### config.mk
export PLATFORM = asap7
export DESIGN_NAME = poly_mult_syntop
export DESIGN_NICKNAME = d
export VERILOG_FILES = /design/src/rtl/poly_mult_syntop.sv
export SDC_FILE = /design/constraint.sdc
export NUM_CORES = 2
export LEC_CHECK = 0
export CAP_MARGIN = 40
export CORE_MARGIN = 0.5
export CORE_UTILIZATION = 35
export CORNER = WC
export DETAILED_ROUTE_END_ITERATION = 16
export DONT_BUFFER_PORTS = 1
export PLACE_DENSITY = 0.57
export SYNTH_ARGS = -nofsm -noshare
export SYNTH_HDL_FRONTEND = slang
export SYNTH_SLANG_ARGS = --single-unit
### constraint.sdc
# times in ps, capacitances in fF
create_clock -name clk -period 3790 [get_ports clk]
set_input_delay 379 -clock clk [delete_from_list [all_inputs] [get_ports clk]]
set_output_delay 379 -clock clk [all_outputs]
set_load 5 [all_outputs]
### src/rtl/poly_mult_syntop.sv
// Standalone negacyclic polynomial multiplier c = a*u mod (x^N+1, 2^QW) with on-chip operands.
// Optional result read port enabled by defining POLY_MULT_RESULT_PORT_EN.
module poly_mult_syntop #(
  parameter int              N         = 16,
  parameter int              QW        = 64,
  parameter int              UW        = 1,
  parameter logic [QW-1:0]   A_SEED    = QW'(1'b1),
  parameter logic [QW-1:0]   A_STEP    = QW'(1'b1),
  parameter logic [N*UW-1:0] U_PATTERN = (N*UW)'(1'b1)
) (
  input  logic                 clk,
  input  logic                 arstn,
  input  logic                 locked,
`ifdef POLY_MULT_RESULT_PORT_EN
  input  logic [$clog2(N)-1:0] rd_addr,
  output logic [QW-1:0]        rd_data,
`else
`endif
  output logic                 busy,
  output logic                 done,
  output logic [QW-1:0]        signature
);

  localparam int LW = $clog2(N);
  localparam logic [LW-1:0] LAST = LW'(N - 1);

  typedef enum logic [2:0] {
    IDLE = 3'd0,
    LOAD = 3'd1,
    MAC  = 3'd2,
    SIG  = 3'd3,
    DONE = 3'd4
  } state_t;

  state_t          state_r;
  logic            sync1_r;
  logic            locked_s;
  logic [LW-1:0]   i_r;
  logic [LW-1:0]   j_r;
  logic [QW-1:0]   sig_acc_r;
  logic [QW-1:0]   a_r [N];
  logic [UW-1:0]   u_r [N];
  logic [QW-1:0]   c_r [N];

  logic            wrap_s;
  logic [LW-1:0]   k_s;
  logic [QW-1:0]   prod_s;
  logic [QW-1:0]   mac_s;
  logic [QW-1:0]   a_gen_s;

  // UW-bit by QW-bit multiply, truncated to QW bits (a mux when UW=1)
  function automatic logic [QW-1:0] mul_trunc(input logic [QW-1:0] a, input logic [UW-1:0] u);
    mul_trunc = a * QW'(u);
  endfunction

  // Two-flop synchronizer for the asynchronous PLL lock
  always_ff @(posedge clk or negedge arstn) begin
    if (!arstn) begin
      sync1_r  <= 1'b0;
      locked_s <= 1'b0;
    end else begin
      sync1_r  <= locked;
      locked_s <= sync1_r;
    end
  end

  // MAC datapath: the carry out of i+j marks the x^N wrap, which negates the term
  always_comb begin
    {wrap_s, k_s} = {1'b0, i_r} + {1'b0, j_r};
    prod_s        = mul_trunc(a_r[i_r], u_r[j_r]);
    a_gen_s       = A_SEED + QW'(j_r) * A_STEP;
    if (wrap_s) begin
      mac_s = c_r[k_s] - prod_s;
    end else begin
      mac_s = c_r[k_s] + prod_s;
    end
  end

  // Sequencer FSM with operand/result registers and registered status outputs
  always_ff @(posedge clk or negedge arstn) begin
    if (!arstn) begin
      state_r   <= IDLE;
      i_r       <= '0;
      j_r       <= '0;
      sig_acc_r <= '0;
      busy      <= 1'b0;
      done      <= 1'b0;
      signature <= '0;
      for (int n = 0; n < N; n++) begin
        a_r[n] <= '0;
        u_r[n] <= '0;
        c_r[n] <= '0;
      end
    end else begin
      busy      <= locked_s && (state_r == LOAD || state_r == MAC || state_r == SIG);
      done      <= locked_s && (state_r == DONE);
      signature <= (locked_s && state_r == DONE) ? sig_acc_r : '0;
      if (!locked_s) begin
        state_r   <= IDLE;
        i_r       <= '0;
        j_r       <= '0;
        sig_acc_r <= '0;
      end else begin
        case (state_r)
          IDLE: begin
            i_r       <= '0;
            j_r       <= '0;
            sig_acc_r <= '0;
            state_r   <= LOAD;
          end
          LOAD: begin
            a_r[j_r] <= a_gen_s;
            u_r[j_r] <= U_PATTERN[int'(j_r)*UW +: UW];
            c_r[j_r] <= '0;
            j_r      <= j_r + LW'(1'b1);
            if (j_r == LAST) begin
              state_r <= MAC;
            end else begin
              state_r <= LOAD;
            end
          end
          MAC: begin
            c_r[k_s] <= mac_s;
            j_r      <= j_r + LW'(1'b1);
            if (j_r == LAST) begin
              i_r <= i_r + LW'(1'b1);
            end else begin
              i_r <= i_r;
            end
            if (j_r == LAST && i_r == LAST) begin
              state_r <= SIG;
            end else begin
              state_r <= MAC;
            end
          end
          SIG: begin
            sig_acc_r <= sig_acc_r + c_r[j_r];
            j_r       <= j_r + LW'(1'b1);
            if (j_r == LAST) begin
              state_r <= DONE;
            end else begin
              state_r <= SIG;
            end
          end
          DONE: begin
            state_r <= DONE;
          end
          default: begin
            state_r <= IDLE;
          end
        endcase
      end
    end
  end

`ifdef POLY_MULT_RESULT_PORT_EN
  // Result read port, forced to zero whenever the product is not complete
  always_comb begin
    if (done) begin
      rd_data = c_r[rd_addr];
    end else begin
      rd_data = '0;
    end
  end
`else
`endif

endmodule

==> impl_results.md <==
* Status: complete, but fails checks
* Violated checks: max-slew violations
* Syn avg cell area at around 0.14 µm²
* Die area at 0.00371 mm²
* Fmax at roughly 580 MHz
* RSZ-0062 raised after global routing: false
* Post-layout min period at ~1700 ps
* Hold WC Path Type: flip-flop to flip-flop
* # IOs at 69
* Max Clock Skew at roughly 19 ps
* H-tree Lvls at 3
* Peak VDD IR at 704 µV
* Final-stage net count at just under 10000
* Layout cell share with drive strength beyond 1 at 24.6%
* Crit path launch: i_r[1]
* Crit path max fanout at between 60 and 70
* Setup bufs post-CTS at 0
* DRT iter0 DRCs at ~3000
* Total core area at 0.00357 mm²
* Worst skew pair latency at 144 ps
* Slew headroom at -11.3%
* Post-DP Area at 0.00129 mm²
* Worst setup path endpoint: c_r[190]
* Routed WL per cell at between 4 and 5 µm
* CTS max path bufs at 3
* Fin area at between 0.001 and 0.0015 mm²
* R2R Setup Slk at roughly 2100 ps
* Site Rows at around 220
* All-Layer GR Usage at 13.5%
* CTS tree: built
* Slew @ Worst Pin at approximately 360 ps
* PortBufs at 0
* Number of diodes at 0
* Register Area at approximately 480 µm²
* Root Driver: BUFx16f
* Fillers at around 16000
* R2R depth at 17
* Clock sinks at between 1000 and 1500
* Final Hold Viols at 0
* Number of cells on the worst hold path at 1
* Post-DP HPWL at around 27000 µm
* Setup Crit Path Kind: flip-flop to flip-flop
* Final setup TNS at 0 ps
* Post-route ant nets at 0
* Synth async-reset ratio at 100%
* Primary FF master, synth: DFFASRHQNx1
* #FFs+latches synth at between 1000 and 1500
* Worst EP required at between 3000 and 4000 ps
* Mapped Area at about 0.0013 mm²
* Post-synthesis cell type count at 47
* First-pass GRT wire length at between 50000 and 60000 µm
* Routed WL at about 43000 µm
* Reg clk slew, reported paths at between 20 and 25 ps
* Initial core utilization at approximately a third
* Launch point of the worst reg-to-reg path: i_r[1]
* Max cap viols at 0
* Setup violators final at 0
* TritonCTS buffer count at 76
* Hold-fix buffers at CTS at 0
* Routed vias at just over 100k
* Die Wd at between 60 and 70 µm
* Commonest cells after routing, fill and taps aside: DFFASRHQNx1, TIEHIx1, OAI22x1
* Final Cycle Share at roughly 46%
* DR vias/cell at 9.60
* Pwr per Cell Area at about 470 mW/mm²
* Largest net degree at the start of global routing at 202
* Syn Inst Count at roughly 9000
* Overflow after GRT at 0
* Leakage power at 15800 nW
* Pins Over Slew Limit at 76
* Element type at the critical path end: flip-flop
* Startpoint types: flip-flop
* Die height at 60.9 µm
* Post-CTS sizing at 0
* Ys Warns at 1
* Area Growth Syn to Fin at 6.12%
* Pre-antenna DRT Iters at 5
* Vias in the first global route at roughly 84000
* Final cell count without fillers at 10592
* Worst EP arrival at 1864 ps
* Placed Cells at between 10000 and 15000
* DR DRC count at 0
* Routability cong. at approximately 0.62
* Area of the multi-input gates at 682 µm²
* Sequential share of the synthesized area at 38.1%
* RR Endpoint: c_r[190]
==> layer usage <==
layer	global-route usage (%)	routed length [µm]	vias up
M7	0	0	-
M6	0	4	2
M5	2.68	1280	8
M4	4.92	6650	727
M3	27.8	21100	9417
M2	30.5	14200	58869
M1	-	-	32710
==> worst min-delay path by stage <==
stage,start,to,slack (ps)
after floorplan,sync1_r,locked_s,67
after global placement,sync1_r,locked_s,76
after detailed placement,sync1_r,locked_s,76
after CTS,sync1_r,locked_s,73
after global routing,sync1_r,locked_s,77
final,sync1_r,locked_s,71
==> synth_stat cells (all sizes together), types with 2 or more instances <==
cell type,n,area (µm²)
OA33,35,5.10
AOI211,22,3.85
AOI21,50,5.83
OA211,690,80.5
DFFASRHQN,1263,479
AO211,24,5.60
MAJ,39,5.12
AOI22,8,1.17
OR3,542,47.4
AND4,122,12.5
NOR2,312,27.3
AO21,555,48.6
NAND3,20,3.21
FA,3,0.612
AND5,4,0.467
AOI221,8,1.63
OA222,2,0.350
NOR3,14,2.25
OR2,84,7.35
AO33,19,2.77
AND2,778,68.1
AO22,35,4.59
OA31,9,1.97
OA22,10,1.46
OR4,173,17.7
XNOR2,178,28.6
AND3,414,36.2
OR5,18,2.10
AO221,35,5.10
XOR2,47,7.54
OAI22,892,130
NAND2,782,68.5
BUF,855,66.4
INV,697,30.5
OA21,155,15.8
OAI21,202,23.6
AO31,8,1.87
AO32,58,6.77
==> power breakdown <==
| group | internal [mW] | switching (mW) | total, mW |
|---|---|---|---|
| Sequential | 0.167 | 0.000219 | 0.170 |
| Clock | 0.185 | 0.118 | 0.304 |
| Combinational | 0.0428 | 0.0924 | 0.148 |
==> layout make-up <==
class / instances / area share, %
inverters: 697 / 2.30
repair buffers: 221 / 2.01
flip-flops and latches: 1263 / 35.9
clock buffers: 106 / 2.93
well taps: 665 / 1.45
multi-input cells: 6348 / 51.1
tie cells: 1263 / 4.14
clock inverters: 29 / 0.190
==> logic make-up after synthesis <==
family / Yosys count / synth area share (%)
and+or+nand+nor: 3263 / 23.3
AOI/OAI and AO/OA: 2818 / 27.6
adders and majority gates: 42 / 0.456
xor gates and xnor gates: 225 / 2.87
other: 1 / 0.00348
buffers and inverters: 1552 / 7.71
DFF: 1263 / 38.1
==> state kept, by name, indices dropped and copies added, names as in the netlist, 3 cells and up <==
| register | cells |
|---|---|
| state_r | 3 |
| signature | 64 |
| c_r | 1024 |
| sig_acc_r | 64 |
| i_r | 4 |
| j_r | 4 |
| a_r | 80 |
| u_r | 16 |
==> critical path, cell delays in order (launching register included) <==
cell and delay [ps]:
DFFASRHQNx1 84, BUFx2 72, INVx1 108, FAx1 190, INVx4 131, BUFx5 105, BUFx6f 66, OA211x2 147
OAI21x1 24, AND4x1 110, AND3x1 75, AND2x2 47, AO21x1 57, AND3x1 69, AND3x1 42, AO221x2 128
NOR2x1 54, OR3x1 53
==> metrics by stage <==
stage | util, % | hold slack (ps) | setup WS [ps] | total power, mW
floorplan | - | 67.2 | 2198 | 0.299
global placement | 36.1 | 76.5 | 2164 | 0.317
detailed placement | 36.1 | 76.4 | 2154 | 0.317
CTS | 37.3 | 73.0 | 2147 | 0.619
global route | 37.3 | 77.3 | 2037 | 0.636
finish | 37.3 | 71.5 | 2051 | 0.622
(Power assumes the default switching activity.)
